**src/rtl/vga_pkg.sv**
```systemverilog
// Shared constants, pixel flag bundle and elaboration helpers for the VGA matrix renderer.
package vga_pkg;

  localparam int CNT_W = 11;

  localparam logic [11:0] COL_BLANK  = 12'h000;
  localparam logic [11:0] COL_BORDER = 12'hFFF;
  localparam logic [11:0] COL_BG     = 12'h002;

  typedef struct packed {
    logic valid;
    logic blank;
    logic in_grid;
    logic border;
  } pix_flags_t;

  function automatic int clog2(input int value);
    int r;
    r = 0;
    for (int unsigned i = 0; i < 31; i++) begin
      if ((1 << i) < value) r = int'(i) + 1;
    end
    return r;
  endfunction

endpackage

```
**src/rtl/vga_sync_delay.sv**
```systemverilog
// pix_en-gated delay line: syncs travel DEPTH stages, per-pixel flags are held one stage.
module vga_sync_delay
  import vga_pkg::*;
#(
  parameter int DEPTH = 2
) (
  input  logic       clk,
  input  logic       rst,
  input  logic       en,
  input  logic       hsync_i,
  input  logic       vsync_i,
  input  pix_flags_t flags_i,
  output pix_flags_t flags_o,
  output logic       hsync_o,
  output logic       vsync_o
);

  logic [DEPTH-1:0] hs_q;
  logic [DEPTH-1:0] vs_q;
  pix_flags_t       flags_q;

  always_ff @(posedge clk or posedge rst) begin
    if (rst) begin
      hs_q    <= '0;
      vs_q    <= '0;
      flags_q <= '0;
    end else if (en) begin
      hs_q[0] <= hsync_i;
      vs_q[0] <= vsync_i;
      for (int unsigned i = 1; i < DEPTH; i++) begin
        hs_q[i] <= hs_q[i-1];
        vs_q[i] <= vs_q[i-1];
      end
      flags_q <= flags_i;
    end
  end

  assign flags_o = flags_q;
  assign hsync_o = hs_q[DEPTH-1];
  assign vsync_o = vs_q[DEPTH-1];

endmodule

```
**src/rtl/vga_matrix_pixel_gen.sv**
```systemverilog
// Renders an N x N result matrix as bordered grayscale cells, reading a double-buffered RAM
// and owning the vblank-synchronised buffer swap with the matrix engine.
module vga_matrix_pixel_gen
  import vga_pkg::*;
#(
  parameter int N        = 4,
  parameter int DATA_W   = 8,
  parameter int CELL_PX  = 64,
  parameter int BORDER   = 2,
  parameter int ORIGIN_X = 64,
  parameter int ORIGIN_Y = 48,
  parameter int ADDR_W   = 1 + 2 * clog2(N)
) (
  input  logic              clk,
  input  logic              reset,
  input  logic              pix_en,
  input  logic [10:0]       h_count,
  input  logic [10:0]       v_count,
  input  logic              hsync_in,
  input  logic              vsync_in,
  input  logic              hblank,
  input  logic              vblank,
  output logic              mem_rd_en,
  output logic [ADDR_W-1:0] mem_rd_addr,
  input  logic [DATA_W-1:0] mem_rd_data,
  input  logic              swap_req,
  output logic              swap_ack,
  output logic              buf_sel,
  output logic [3:0]        vga_r,
  output logic [3:0]        vga_g,
  output logic [3:0]        vga_b,
  output logic              vga_hsync,
  output logic              vga_vsync
);

  localparam int LOG_N    = clog2(N);
  localparam int LOG_CELL = clog2(CELL_PX);

  localparam logic [CNT_W-1:0] ORG_X     = CNT_W'(ORIGIN_X);
  localparam logic [CNT_W-1:0] ORG_Y     = CNT_W'(ORIGIN_Y);
  localparam logic [CNT_W-1:0] GRID_PX   = CNT_W'(N * CELL_PX);
  localparam logic [CNT_W-1:0] CELL_MASK = CNT_W'(CELL_PX - 1);
  localparam logic [CNT_W-1:0] BORDER_PX = CNT_W'(BORDER);

  logic [CNT_W-1:0]  gx, gy;
  logic              blank, in_grid, border;
  logic [LOG_N-1:0]  row, col;
  pix_flags_t        flags_in, flags_s1;

  logic              rd_pend_q;
  logic [DATA_W-1:0] data_q;
  logic              vb_prev_q;
  logic              vblank_rise;
  logic              swap_ack_q;
  logic              buf_sel_q;
  logic [11:0]       rgb_q, rgb_d;
  logic [3:0]        shade;
  logic              unused_data_q;

  // Modular subtraction: coordinates left/above the origin wrap to large values and fail the range test.
  assign gx      = h_count - ORG_X;
  assign gy      = v_count - ORG_Y;
  assign blank   = hblank | vblank;
  assign in_grid = (gx < GRID_PX) && (gy < GRID_PX) && !blank;
  assign border  = ((gx & CELL_MASK) < BORDER_PX) || ((gy & CELL_MASK) < BORDER_PX);
  assign row     = gy[LOG_CELL +: LOG_N];
  assign col     = gx[LOG_CELL +: LOG_N];

  assign flags_in = '{valid: 1'b1, blank: blank, in_grid: in_grid, border: border};

  // Read issued combinationally on the strobe so data is captured before the next pix_en.
  assign mem_rd_en   = pix_en & in_grid & ~reset;
  assign mem_rd_addr = mem_rd_en ? ADDR_W'({buf_sel_q, row, col}) : '0;

  vga_sync_delay #(
    .DEPTH(2)
  ) u_sync_delay (
    .clk     (clk),
    .rst     (reset),
    .en      (pix_en),
    .hsync_i (hsync_in),
    .vsync_i (vsync_in),
    .flags_i (flags_in),
    .flags_o (flags_s1),
    .hsync_o (vga_hsync),
    .vsync_o (vga_vsync)
  );

  assign vblank_rise = pix_en & vblank & ~vb_prev_q;

  always_ff @(posedge clk or posedge reset) begin
    if (reset) begin
      rd_pend_q  <= 1'b0;
      data_q     <= '0;
      vb_prev_q  <= 1'b0;
      swap_ack_q <= 1'b0;
      buf_sel_q  <= 1'b0;
    end else begin
      rd_pend_q  <= mem_rd_en;
      if (rd_pend_q) data_q <= mem_rd_data;
      if (pix_en) vb_prev_q <= vblank;
      swap_ack_q <= vblank_rise & swap_req;
      if (vblank_rise && swap_req) buf_sel_q <= ~buf_sel_q;
    end
  end

  assign shade         = data_q[DATA_W-1 -: 4];
  assign unused_data_q = ^data_q;

  always_comb begin
    rgb_d = COL_BG;
    if (!flags_s1.valid || flags_s1.blank) begin
      rgb_d = COL_BLANK;
    end else if (flags_s1.in_grid) begin
      rgb_d = flags_s1.border ? COL_BORDER : {shade, shade, shade};
    end
  end

  always_ff @(posedge clk or posedge reset) begin
    if (reset) begin
      rgb_q <= '0;
    end else if (pix_en) begin
      rgb_q <= rgb_d;
    end
  end

  assign vga_r    = rgb_q[11:8];
  assign vga_g    = rgb_q[7:4];
  assign vga_b    = rgb_q[3:0];
  assign swap_ack = swap_ack_q;
  assign buf_sel  = buf_sel_q;

endmodule
```
**config.mk**
```make
export PLATFORM = ihp-sg13g2
export DESIGN_NAME = vga_matrix_pixel_gen
export DESIGN_NICKNAME = d
export VERILOG_FILES = /design/src/rtl/vga_pkg.sv /design/src/rtl/vga_sync_delay.sv /design/src/rtl/vga_matrix_pixel_gen.sv
export SDC_FILE = /design/constraint.sdc
export NUM_CORES = 1
export LEC_CHECK = 0
export ABC_AREA = 1
export BUFFER_PORTS_ARGS = -buffer_cell sg13g2_buf_2
export CORE_AREA = 22 22 85 88
export CTS_CLUSTER_DIAMETER = 120
export CTS_CLUSTER_SIZE = 8
export DETAILED_ROUTE_END_ITERATION = 12
export DIE_AREA = 0 0 107 110
export PLACE_DENSITY = 0.82
export SETUP_SLACK_MARGIN = 0.2
export SYNTH_ARGS = -nofsm -noshare
export SYNTH_HDL_FRONTEND = slang
export SYNTH_SLANG_ARGS = --single-unit
```
**constraint.sdc**
```tcl
create_clock -name clk -period 2.1 [get_ports clk]
set_input_delay 0.42 -clock clk [delete_from_list [all_inputs] [get_ports clk]]
set_output_delay 0.42 -clock clk [all_outputs]
set_load 0.05 [all_outputs]
```
==> results of run 1 <==
[registers in the layout, indices dropped and copies added (netlist names)]
signal                cells
rgb_q                     5
data_q                    4
u_sync_delay.flags_o      4
u_sync_delay.hs_q         2
u_sync_delay.vs_q         2
buf_sel                   1
rd_pend_q                 1
swap_ack                  1
vb_prev_q                 1
[layout make-up]
| type | instances | area, um^2 |
|---|---|---|
| Fill cell | 230 | 1710 |
| Sequential cell | 21 | 1030 |
| Multi-Input combinational cell | 62 | 631 |
| Timing Repair Buffer | 58 | 517 |
| Inverter | 16 | 90.7 |
| Clock buffer | 5 | 45.4 |
| Clock inverter | 3 | 16.3 |
[how the worst max path moves through the flow]
stage	from	to	slack, ps	cells past startpoint
after floorplan	reset	mem_rd_addr[0]	140	3
after global placement	vblank	mem_rd_addr[3]	460	7
after detailed placement	vblank	mem_rd_addr[3]	370	7
after CTS	vblank	mem_rd_addr[3]	370	7
after global routing	h_count[9]	mem_rd_addr[2]	260	7
final	h_count[9]	mem_rd_addr[3]	370	7
[worst reg2reg max path, stage by stage (launching register included)]
cell	delay, ps
dfrbpq_1	200
nor3_1	140
and2_1	160
o21ai_1	70
o21ai_1	50
[stage by stage]
stage	hold slack [ps]	total power (W)	utilization, %
2_1_floorplan	247	0.000645	-
3_3_place_gp	263	0.000686	56.1
3_5_place_dp	257	0.000691	56.1
4_1_cts	288	0.000821	57.7
5_1_grt	304	0.000843	57.7
6_report	283	0.000816	57.7
[cell families after synthesis]
kind of cell	count (synthesis)	share of synthesized area, %
XOR/XNOR	4	3.17
flip-flops	21	56.1
multiplexers	6	6.04
AND/OR/NAND/NOR	36	17.2
AO/OA/AOI/OAI	16	8.02
buffers and inverters	25	9.41
[placed cells by master, fill, tap and decap left out]
cell type	n
buf_2	58
dfrbpq_1	21
inv_1	17
o21ai_1	11
nand2_1	8
nor2_1	7
nor3_1	7
mux2_1	5
nand3_1	5
buf_1	5
a21oi_1	4
nor2_2	3
xnor2_1	3
inv_2	2
nand4_1	2
mux2_2	1
and2_1	1
nand2_2	1
nor2b_1	1
xor2_1	1
or4_1	1
a22oi_1	1
[metal layers]
metal   track usage, %  vias to the layer above  share of wire [%]
Metal4               0                        0                1.0
Metal5               0                        -                  0
Metal2            12.5                      386                 51
Metal3            8.22                       17                 48
Metal1               -                      475                  -
[power groups by stage]
stage | Combinational, W | Clock (W) | Sequential, W
finish | 0.000108 | 0.000135 | 0.000573
global route | 0.000116 | 0.000153 | 0.000573
CTS | 0.000109 | 0.000139 | 0.000573
detailed placement | 0.000110 | 0 | 0.000581
global placement | 0.000105 | 0 | 0.000581
floorplan | 0.0000378 | 0 | 0.000607
==> flow_metrics.env, run 1 <==
export IMPL_status="finished, final reports clean"
export IMPL_ctsResizeCount=0
export IMPL_r2r_cells=4
export IMPL_synth_most_common_cell="dfrbpq_1"
export IMPL_fin_ws_ps=371
export IMPL_synth_area_leaders="dfrbpq_1 (56%), o21ai_1 (5.4%), mux2_1 (5.0%), inv_1 (4.2%), nor3_1 (3.5%)"
export IMPL_finalSetupViolations=0
export IMPL_synth_top_cell_by_area="dfrbpq_1"
export IMPL_r2r_end="rgb_q[9]"
export IMPL_whs_endpoint="swap_ack"
export IMPL_fp_dieW_um=107
export IMPL_syn_area_um2=1830
export IMPL_combinationalPowerShare_pct=13.3
export IMPL_fin_crit_sh_pct=82.4
export IMPL_cts_setup_buffers=0
export IMPL_layout_drive_gt1_share_pct=39.4
export IMPL_rsz0062_at_grt="no"
export IMPL_seqPwrFrac_pct=70.2
export IMPL_crit_arrival_ps=1310
export IMPL_holdBufCountCts=0
export IMPL_synth_cell_types=22
export IMPL_synth_top_area_share_pct=56.1
export IMPL_hold_start="vb_prev_q"
export IMPL_cts_root_buf="buf_2"
export IMPL_io_buffer_count=53
export IMPL_routed_wl_metal3_um=1990
export IMPL_drt_metal2_wl_um=2140
export IMPL_synth_common_cells="dfrbpq_1 (21), inv_1 (14), o21ai_1 (11)"
export IMPL_p_per_area_nw_per_um2=350
export IMPL_overflow=0
export IMPL_worstPathCellList="buf_2 > nor2_1 > nand3_1 > nor2_2 > nand3_1 > nor3_1 > buf_2"
export IMPL_leakage_nw=118
export IMPL_hold_depth=1
export IMPL_cts_htree_levels=2
export IMPL_cts_buffers=5
export IMPL_place_area_um2=2270
export IMPL_regToRegStartpoint="u_sync_delay.flags_o[2]"
export IMPL_first_pass_iters=4
export IMPL_switching_power_w=0.000160
export IMPL_die_h_um=110
export IMPL_p_int_w=0.000657
export IMPL_dieArea_um2=11800
export IMPL_dp_hpwl_um=3610
export IMPL_vias=878
export IMPL_postRouteAntennaNets=0
export IMPL_crit_family="simple AND/OR/NAND/NOR gates"
export IMPL_clkLatencyLatePin_ps=200
export IMPL_min_period_ps=1730
export IMPL_rows=17
export IMPL_yosysSeqAreaShare_pct=56.1
export IMPL_post_drt_wl_per_cell_um=25.3
export IMPL_fmax_mhz=578
export IMPL_finalWirelength_um=4170
export IMPL_taps=0
export IMPL_p_sw_share_pct=19.6
export IMPL_fin_cells=165
export IMPL_crit_type="input pin to output port"
export IMPL_yosys_warnings=1
export IMPL_clkPwrFrac_pct=16.6
export IMPL_yosys_most_used_dff="dfrbpq_1"
export IMPL_grt_max_degree=9
export IMPL_maxSlewViolCount=0
export IMPL_synth_seq_cells=21
export IMPL_skew_ps=6.67
export IMPL_grt_pass1_wl_um=6210
export IMPL_r2r_slack_ps=1340
export IMPL_worstMarginPinSlew_ps=234
export IMPL_n_antenna_cell=0
export IMPL_clk_pin_slew_ps=60
export IMPL_drv_cap=0
export IMPL_syn_to_final_growth_pct=27.1
export IMPL_worst_ir_drop_vdd_v=0.00324
export IMPL_hold_path_class="flip-flop to flip-flop"
export IMPL_clock_path_buffers=2
export IMPL_first_global_vias=924
export IMPL_wl_metal4_um=42
export IMPL_place_ws_ps=368
export IMPL_crit_fanout=6
export IMPL_coreArea_um2=4040
export IMPL_critPathBufInv=2
export IMPL_antenna_found_initial=0
export IMPL_required_ps=1680
export IMPL_startpoint_type="input pin"
export IMPL_slew_headroom_pct=90.7
export IMPL_cp_slowest_cell="nand3_1"
export IMPL_drtIter0Drc=41
export IMPL_syn_nets=146
export IMPL_layout_nets=202
export IMPL_num_io_pins=60
export IMPL_cp_end_kind="output port"
export IMPL_cts_tree="built"
export IMPL_synth_area_per_cell_um2=17.0
export IMPL_finalHoldViolCount=0
export IMPL_synth_cells=108
export IMPL_gp_congestion=0.558
export IMPL_grt_usage_pct=5.07
export IMPL_cpPeakStageDelay_ps=220
export IMPL_postLayoutCellArea_um2=2330
export IMPL_cts_sinks=21
export IMPL_tns_ps=0
export IMPL_drc_errors=0
export IMPL_dp_cells=157
export IMPL_via_per_inst=5.32
export IMPL_drv_fanout=0
export IMPL_start_util_pct=45.4
Power figures use the tool's default switching activity.
==> run 2, diff against run 1 <==
CORE_AREA = unset   (was 22 22 85 88)
CORE_MARGIN = 22   (was unset)
CORE_UTILIZATION = 46   (was unset)
DIE_AREA = unset   (was 0 0 107 110)
PLACE_DENSITY = 0.81   (was 0.82)
clock period = 1.8 ns   (was 2.1 ns; I/O delays follow)
==> run 2 against run 1 <==
Net effect:
- register-to-register slack worse by 280 ps
- non-clock buffer count grew 2
- critical path depth rose by 1
- die area fell by 2.5%
- clock power up 17%
- critical endpoint unchanged
- largest cell class unchanged
- largest power group unchanged
==> flow_metrics.env, run 2 (synthesized netlist as in run 1, its figures left out) <==
export IMPL_required_ps=1440
export IMPL_taps=0
export IMPL_worstMarginPinSlew_ps=187
export IMPL_skew_ps=6.02
export IMPL_antenna_found_initial=0
export IMPL_leakage_nw=101
export IMPL_clkLatencyLatePin_ps=190
export IMPL_clk_pin_slew_ps=60
export IMPL_fp_dieW_um=107
export IMPL_largest_register="rgb_q"
export IMPL_grt_max_degree=9
export IMPL_switching_power_w=0.000187
export IMPL_holdBufCountCts=0
export IMPL_min_period_ps=1500
export IMPL_drv_cap=0
export IMPL_slew_headroom_pct=92.5
export IMPL_crit_arrival_ps=1140
export IMPL_final_cell_mix="buf_2 (58), dfrbpq_1 (21), inv_1 (16), o21ai_1 (11)"
export IMPL_worst_ir_drop_vdd_v=0.00394
export IMPL_io_buffer_count=53
export IMPL_cts_buffers=5
export IMPL_ctsResizeCount=0
export IMPL_gp_congestion=0.606
export IMPL_finalHoldViolCount=0
export IMPL_first_global_vias=931
export IMPL_cts_tree="built"
export IMPL_hold_depth=1
export IMPL_drv_fanout=0
export IMPL_layout_drive_gt1_share_pct=43.7
export IMPL_r2r_cells=5
export IMPL_rsz0062_at_grt="no"
export IMPL_drc_errors=0
export IMPL_combinationalPowerShare_pct=13.4
export IMPL_grt_pass1_wl_um=6130
export IMPL_cts_root_buf="buf_2"
export IMPL_syn_to_final_growth_pct=30.4
export IMPL_overflow=0
export IMPL_cts_htree_levels=2
export IMPL_clkPwrFrac_pct=16.6
export IMPL_ff_latch_area_um2=1030
export IMPL_crit_fanout=3
export IMPL_p_sw_share_pct=19.6
export IMPL_cts_sinks=21
export IMPL_start_util_pct=48.2
export IMPL_largest_register_ff_count=5
export IMPL_crit_type="input pin to output port"
export IMPL_dieArea_um2=11500
export IMPL_via_per_inst=5.22
export IMPL_status="finished, final reports clean"
export IMPL_maxSlewViolCount=0
export IMPL_drtIter0Drc=30
export IMPL_die_h_um=107
export IMPL_n_fill_cell=205
export IMPL_finalSetupViolations=0
export IMPL_coreArea_um2=3800
export IMPL_tns_ps=0
export IMPL_fin_cells=167
export IMPL_layout_nets=204
export IMPL_p_per_area_nw_per_um2=399
export IMPL_first_pass_iters=4
export IMPL_vias=871
export IMPL_postRouteAntennaNets=0
export IMPL_p_int_w=0.000766
export IMPL_hold_path_class="flip-flop to flip-flop"
export IMPL_post_drt_wl_per_cell_um=24.1
export IMPL_n_antenna_cell=0
export IMPL_grt_usage_pct=5.12
export IMPL_dp_cells=159
export IMPL_finalWirelength_um=4030
export IMPL_clock_path_buffers=2
export IMPL_num_io_pins=60
export IMPL_dp_hpwl_um=3480
export IMPL_final_common_cell="buf_2"
export IMPL_multiInputGateArea_um2=675
export IMPL_fmax_mhz=666
export IMPL_cts_setup_buffers=0
export IMPL_cp_end_kind="output port"
export IMPL_rows=16
export IMPL_fin_crit_sh_pct=83.4
export IMPL_seqPwrFrac_pct=70.0
export IMPL_startpoint_type="input pin"
[run 2: area by class of cell]
cell class / count / share of cell area, %
Sequential cell: 21 / 43.1
Multi-Input combinational cell: 62 / 28.2
Timing Repair Buffer: 60 / 22.2
Inverter: 16 / 3.87
Clock buffer: 5 / 1.90
Clock inverter: 3 / 0.683
[run 2: path summary, 6_finish.rpt]
| path | from | endpoint | slack [ps] |
|---|---|---|---|
| worst max-delay path | vblank | mem_rd_addr[3] | 300 |
| worst min-delay path | vb_prev_q | swap_ack | 290 |
| worst max register to register | u_sync_delay.flags_o[3] | rgb_q[7] | 1060 |
| worst min register to register | vb_prev_q | swap_ack | 290 |
| max in group asynchronous | reset | data_q[4] | 970 |
| min in group asynchronous | reset | rgb_q[9] | 430 |
[run 2: routing by layer]
layer,global-route usage (%),up-vias,routed length (um)
Metal4,0,0,5
Metal5,0,-,0
Metal1,-,480,-
Metal2,12.2,389,1950
Metal3,8.68,2,2080
[run 2: power by group through the flow]
stage	sequential, W	combinational [W]	clock (W)
finish	0.000667	0.000128	0.000158
floorplan	0.000708	0.0000470	0
detailed placement	0.000678	0.000129	0
CTS	0.000667	0.000130	0.000163
global placement	0.000677	0.000126	0
global route	0.000668	0.000137	0.000176
[run 2: through the flow]
step	util (%)	power (W)	instance area (um^2)	setup WS (ps)	hold slack [ps]
after global routing	62.8	0.000981	2390	223	301
after detailed placement	61.2	0.000807	2330	300	263
after floorplan	-	0.000755	1880	251	247
final	62.8	0.000953	2390	299	288
after CTS	62.8	0.000960	2390	299	288
after global placement	61.2	0.000803	2330	321	264
[run 2: worst max-delay path: stages]
cell	delay, ps
buf_2	70
nor2_2	70
nand3_1	90
nor2_2	90
nand3_1	90
buf_1	120
nor3_2	80
buf_2	170
==> run 3, diff against run 2 <==
CORE_UTILIZATION = 41   (was 46)
PLACE_DENSITY = 0.76   (was 0.81)
clock period = 1.25 ns   (was 1.8 ns; I/O delays follow)
==> run 3 against run 2 <==
Net effect:
- the flow now finishes with violations (negative setup slack)
- clock-buffer cell count unchanged
- utilization up 5.8 points
- clock power up 46%
- flip-flop and latch count unchanged
- largest cell class is now non-clock buffers
- sequential share of layout area down 8.1 points
- via count up 23%
- routed wire length up 27%
- critical endpoint is now u_sync_delay.flags_o[2]
- critical path depth up 10
- die area up 7.1%
- combinational power up 91%
==> flow_metrics.env, run 3 (synthesized netlist as in run 1, its figures left out) <==
export IMPL_grt_pass1_wl_um=7540
export IMPL_antenna_found_initial=0
export IMPL_cts_htree_levels=2
export IMPL_drv_fanout=0
export IMPL_io_buffer_count=53
export IMPL_largest_register="rgb_q"
export IMPL_dp_hpwl_um=3570
export IMPL_fin_ws_ps=-115
export IMPL_grt_usage_pct=5.84
export IMPL_holdBufCountCts=0
export IMPL_taps=0
export IMPL_r2r_slack_ps=520
export IMPL_rsz0062_at_grt="yes"
export IMPL_slew_headroom_pct=91.5
export IMPL_cts_root_buf="buf_2"
export IMPL_clkPwrFrac_pct=16.1
export IMPL_largest_register_ff_count=5
export IMPL_maxSlewViolCount=0
export IMPL_switching_power_w=0.000287
export IMPL_n_antenna_cell=0
export IMPL_drv_cap=0
export IMPL_drtIter0Drc=70
export IMPL_fin_cells=202
export IMPL_dp_cells=163
export IMPL_num_io_pins=60
export IMPL_p_int_w=0.00115
export IMPL_crit_fanout=2
export IMPL_start_util_pct=42.7
export IMPL_leakage_nw=112
export IMPL_status="finished, violations left"
export IMPL_layout_nets=239
export IMPL_fin_crit_sh_pct=109
export IMPL_place_area_um2=2370
export IMPL_hold_path_class="input pin to flip-flop"
export IMPL_routed_wl_metal3_um=2300
export IMPL_finalSetupViolations=8
export IMPL_die_h_um=111
export IMPL_vias=1069
export IMPL_post_drt_wl_per_cell_um=25.4
export IMPL_final_cell_mix="buf_2 (55), buf_1 (31), dfrbpq_1 (21), inv_1 (15), o21ai_1 (11)"
export IMPL_crit_type="input pin to flip-flop"
export IMPL_drc_errors=0
export IMPL_wl_metal4_um=300
export IMPL_finalHoldViolCount=0
export IMPL_multiInputGateArea_um2=688
export IMPL_grt_max_degree=9
export IMPL_first_global_vias=1089
export IMPL_fp_dieW_um=111
export IMPL_p_per_area_nw_per_um2=488
export IMPL_cts_sinks=21
export IMPL_clk_pin_slew_ps=60
export IMPL_first_pass_iters=4
export IMPL_crit_arrival_ps=1440
export IMPL_postRouteAntennaNets=0
export IMPL_overflow=0
export IMPL_required_ps=1330
export IMPL_postLayoutCellArea_um2=2940
export IMPL_final_common_cell="buf_2"
export IMPL_skew_ps=4.72
export IMPL_via_per_inst=5.29
export IMPL_n_fill_cell=199
export IMPL_fmax_mhz=733
export IMPL_combinationalPowerShare_pct=17.1
export IMPL_clock_path_buffers=2
export IMPL_syn_to_final_growth_pct=60.5
export IMPL_worst_ir_drop_vdd_v=0.00557
export IMPL_rows=17
export IMPL_finalWirelength_um=5130
export IMPL_cts_buffers=5
export IMPL_violations="negative setup slack"
export IMPL_p_sw_share_pct=20.0
export IMPL_layout_drive_gt1_share_pct=43.6
export IMPL_dieArea_um2=12300
export IMPL_seqPwrFrac_pct=66.8
export IMPL_drt_metal2_wl_um=2520
export IMPL_cp_end_kind="flip-flop"
export IMPL_cts_tree="built"
export IMPL_min_period_ps=1370
export IMPL_ff_latch_area_um2=1030
export IMPL_hold_slack_ps=220
export IMPL_clkLatencyLatePin_ps=190
export IMPL_startpoint_type="input pin"
export IMPL_gp_congestion=0.607
export IMPL_worstMarginPinSlew_ps=212
export IMPL_post_route_util_pct=68.6
export IMPL_coreArea_um2=4290
run 3: routing by layer:
layer | global-route usage [%] | share of wire [%] | vias to the layer above
Metal2 | 14.4 | 49 | 470
Metal4 | 0.435 | 5.9 | 0
Metal3 | 9.20 | 45 | 50
Metal5 | 0 | 0 | -
Metal1 | - | - | 549
run 3: metrics by stage:
stage	setup TNS (ps)	total power (W)	worst slack (ps)
after detailed placement	-75.7	0.00117	-34.9
after floorplan	-363	0.00109	-73.5
after CTS	0	0.00142	48.2
final	-601	0.00144	-115
after global placement	0	0.00116	15.1
after global routing	-962	0.00149	-171
run 3: final timing paths:
path                                         start                      end  cells past startpoint
min in group asynchronous                    reset     u_sync_delay.vs_q[1]                      3
min                                       vsync_in     u_sync_delay.vs_q[0]                      3
max                                         hblank  u_sync_delay.flags_o[2]                     18
min reg2reg                              vb_prev_q                 swap_ack                      1
max reg2reg                u_sync_delay.flags_o[3]                rgb_q[10]                      5
max in group asynchronous                    reset  u_sync_delay.flags_o[2]                      4
run 3: final cells by class:
| cell class | count | share of cell area (%) |
|---|---|---|
| Inverter | 16 | 3.33 |
| Clock inverter | 3 | 0.555 |
| Multi-Input combinational cell | 62 | 23.4 |
| Timing Repair Buffer | 95 | 36.2 |
| Sequential cell | 21 | 35.0 |
| Clock buffer | 5 | 1.54 |
run 3: critical path, stage by stage:
cell and delay (ps):
buf_16 60, nor2_2 60, buf_1 80, buf_1 60, buf_1 60, buf_1 60
buf_1 70, buf_1 70, buf_1 70, buf_2 70, buf_2 70, buf_2 70
buf_2 70, buf_2 70, buf_2 70, buf_2 70, buf_2 70, a21oi_2 40
run 3: repair_timing:
item / in CTS / in global routing
resized for setup: 19 / 17
setup buffers: 28 / 3
pin swaps: 3 / 6
setup endpoints to repair: 6 / 8
run 3: power by group through the flow:
stage | Combinational [W] | Clock, W | Sequential (W)
global placement | 0.000185 | 0 | 0.000975
global route | 0.000263 | 0.000266 | 0.000960
CTS | 0.000221 | 0.000240 | 0.000960
detailed placement | 0.000190 | 0 | 0.000976
finish | 0.000245 | 0.000231 | 0.000960
floorplan | 0.0000678 | 0 | 0.00102
